## config.mk

```make
export PLATFORM = ihp-sg13g2
export DESIGN_NAME = adder
export DESIGN_NICKNAME = d
export VERILOG_FILES = /design/src/rtl/adder.sv
export SDC_FILE = /design/constraint.sdc
export NUM_CORES = 1
export LEC_CHECK = 0
export BUFFER_PORTS_ARGS = -buffer_cell sg13g2_buf_4
export CORE_AREA = 25 25 88 91
export DETAILED_ROUTE_END_ITERATION = 16
export DIE_AREA = 0 0 113 116
export PLACE_DENSITY = 0.72
export SLEW_MARGIN = 20
export SYNTH_ARGS = -nofsm -noshare
export SYNTH_HDL_FRONTEND = slang
export SYNTH_HIERARCHICAL = 1
export SYNTH_SLANG_ARGS = --single-unit
```

## constraint.sdc

```tcl
create_clock -name clk -period 1.7 [get_ports clk]
set_clock_uncertainty 0.2 [all_clocks]
set_input_delay 0.34 -clock clk [delete_from_list [all_inputs] [get_ports clk]]
set_output_delay 0.34 -clock clk [all_outputs]
set_load 0.05 [all_outputs]
```

## src/rtl/adder.sv

```systemverilog
// Registered unsigned adder: {cout, s} = a + b + cin with one-cycle latency.
// The carries come from a Kogge-Stone prefix tree whose depth grows as log2(WIDTH).

module adder_pc (
  input  logic i_gh,
  input  logic i_ph,
  input  logic i_gl,
  input  logic i_pl,
  output logic o_g,
  output logic o_p
);
  assign o_g = i_gh | (i_ph & i_gl);
  assign o_p = i_ph & i_pl;
endmodule

module adder #(
  parameter int WIDTH = 8
) (
  input  logic [WIDTH-1:0] a,
  input  logic [WIDTH-1:0] b,
  input  logic             cin,
  output logic [WIDTH-1:0] s,
  output logic             cout,
  input  logic             clk,
  input  logic             rst
);
  localparam int LVL = (WIDTH > 1) ? $clog2(WIDTH) : 0;

  logic [WIDTH:0]   w_c;
  logic [WIDTH-1:0] w_sum;
  logic [WIDTH-1:0] r_s;
  logic             r_cout;

  // Each level has its own vectors, so no signal appears to feed back into itself.
  for (genvar k = 0; k <= LVL; k++) begin : g_lvl
    logic [WIDTH-1:0] g, p;
    if (k == 0) begin : g_base
      assign g = a & b;
      assign p = a ^ b;
    end else begin : g_tree
      localparam int D = 1 << (k - 1);
      for (genvar i = 0; i < WIDTH; i++) begin : g_bit
        if (i >= D) begin : g_cell
          adder_pc u_pc (
            .i_gh (g_lvl[k-1].g[i]),
            .i_ph (g_lvl[k-1].p[i]),
            .i_gl (g_lvl[k-1].g[i-D]),
            .i_pl (g_lvl[k-1].p[i-D]),
            .o_g  (g[i]),
            .o_p  (p[i])
          );
        end else begin : g_pass
          assign g[i] = g_lvl[k-1].g[i];
          assign p[i] = g_lvl[k-1].p[i];
        end
      end
    end
  end

  // cin acts as the generate of position -1. It folds into every group prefix [i:0].
  assign w_c[0] = cin;
  for (genvar i = 0; i < WIDTH; i++) begin : g_carry
    adder_pc u_cin (
      .i_gh (g_lvl[LVL].g[i]),
      .i_ph (g_lvl[LVL].p[i]),
      .i_gl (cin),
      .i_pl (1'b0),
      .o_g  (w_c[i+1]),
      .o_p  ()
    );
  end

  assign w_sum = g_lvl[0].p ^ w_c[WIDTH-1:0];

  always_ff @(posedge clk) begin
    if (rst) begin
      r_s    <= '0;
      r_cout <= 1'b0;
    end else begin
      r_s    <= w_sum;
      r_cout <= w_c[WIDTH];
    end
  end

  assign s    = r_s;
  assign cout = r_cout;
endmodule

```

==> qor.yml <==
layout:
  fill_cells: 243
  seq_area_sq_um: 440.9
  nNetsFinal: 156
  multi_input_area_sq_um: 945.3
  final_util_pct: 47.51
  final_common_cell: "buf_4"
  final_cell_mix: "27 x buf_4, 25 x and2_1, 25 x a21o_1"
  area_delta_synth_final_pct: 32.24
  drive_above_1_share_pct: 22.06
  antenna_cells: 0
  stdcell_count: 136
detailed_routing:
  drc: 0
  drt-total-wl_um: 2722
  detail-route-antenna-nets: 0
  dr.pass1.iters: 4
  avgRoutedWirePerCell_um: 20.01
  via_count: 680
  viasPerCell: 5.000
  drt_iter0_markers: 38
power:
  p_sw_uw: 150.8
  swShare_pct: 24.65
  p_int_uw: 460.9
  leakagePower_uw: 0.1426
  power_density_mw_per_mm2: 321.2
  pwr-share-comb_pct: 35.1
  p_seq_share_pct: 52.2
  p_clk_share_pct: 12.7
  ir_worst_vdd_mv: 0.5695
setup_path:
  crit_type: "input port to flop"
  cp-start-kind: "input port"
  crit_fanout: 4
  end_kind: "flop"
  required_ns: 1.54
  worstPathArrival_ns: 1.28
placed_design:
  gp_congestion: 0.4956
  dp.cells: 132
  hpwl_um: 2431
  portBuffers: 27
floorplan:
  core_sq_mm: 0.004010
  fp.dieW_um: 113
  rows: 17
  nWellTaps: 0
  dieArea_sq_mm: 0.01311
  start_util_pct: 35.93
  io_pins: 28
  die_y_um: 116
clock_tree:
  cts-resized-gates: 0
  cts_tree: "done"
  hold_buffers: 0
  path_clk_slew_ns: 0.05
  clock_path_buffers: 2
  cts_root_buffer: "buf_2"
  htreeDepth: 1
  clock_sinks: 9
  cts_setup_buffers: 0
  numCtsBuffers: 3
status:
  outcome: "completed"
grt:
  grt_pass1_vias: 697
  antenna_found_initial: 0
  gr-total-overflow: 0
  grt_pass1_wl_um: 4240
  grt_max_degree: 9
  grt.total_usage_pct: 2.935
worst_hold_path:
  holdPathEnd: "s[5]$_SDFF_PP0_"
  hold_path.class: "input port to flop"
  hold-path-cell-count: 3
  holdCritStartpoint: "rst"
sta:
  drv_slew: 0
  layout_min_cycle_time_ns: 1.438
  tightest_slew_ns: 0.2050
  fmax_mhz: 695.6
  rsz0062_at_grt: "false"
  setup_tns_ns: 0
  hold_violations: 0
  relSlewSlack_pct: 91.82
  finalSetupViolations: 0
  drv_fanout: 0
  period_share_pct: 84.57
  whs_ns: 0.2436
logic_synthesis:
  synth_cells: 95
  yosys_warnings: 28
  syn_avg_cell_area_sq_um: 15.16
  syn_area_sq_mm: 0.001441
run:
  max_cap_viol_count: 0
[worst max-delay path by stage]
stage                     from              end  slack, ns  cells past startpoint
after floorplan           a[2]  s[7]$_SDFF_PP0_       0.30                      7
after global placement    a[2]  s[7]$_SDFF_PP0_       0.14                      8
after detailed placement  a[3]  s[6]$_SDFF_PP0_       0.11                      8
after CTS                 a[3]  s[6]$_SDFF_PP0_       0.27                      8
after global routing      a[3]  s[6]$_SDFF_PP0_       0.16                      8
final                     a[3]  s[6]$_SDFF_PP0_       0.26                      8
[registers in the layout, indices dropped and copies added (netlist names)]
register and flops:
s 8, cout 1
[per-layer routing]
metal,wire (um),part of all wire [%],GRT usage [%]
Metal4,9,0.33,0
Metal3,1150,42,4.199
Metal2,1562,57,7.911
Metal5,0,0,0
[critical path, cell delays in order]
cell	delay, ns
buf_4	0.07
xor2_1	0.20
and2_1	0.16
and2_1	0.11
and2_1	0.09
a21o_1	0.11
nor2b_1	0.10
mux2_1	0.10
[metrics by stage]
step           setup slack, ns  total power (uW)  instance area (sq um)
5_1_grt                 0.1591             639.3                   1905
2_1_floorplan           0.2966             467.8                   1499
3_5_place_dp            0.1120             539.4                   1872
6_report                0.2623             611.9                   1905
3_3_place_gp            0.1401             536.4                   1872
4_1_cts                 0.2739             616.3                   1905
[layout make-up]
class | instances | area share, %
sequential | 9 | 23.14
tie | 9 | 3.429
clock buffer | 3 | 1.429
timing repair buffer | 31 | 22.10
multi-input combinational | 83 | 49.62
clock inverter | 1 | 0.2857
[power by group through the flow]
stage	clock network, uW	registers, uW	logic, uW
after floorplan	0	363	105
final	77.5	320	215
after global placement	0	323	213
after CTS	79.6	320	217
after detailed placement	0	324	216
after global routing	84.7	321	233
No activity file was read; power rests on OpenSTA's default activity.
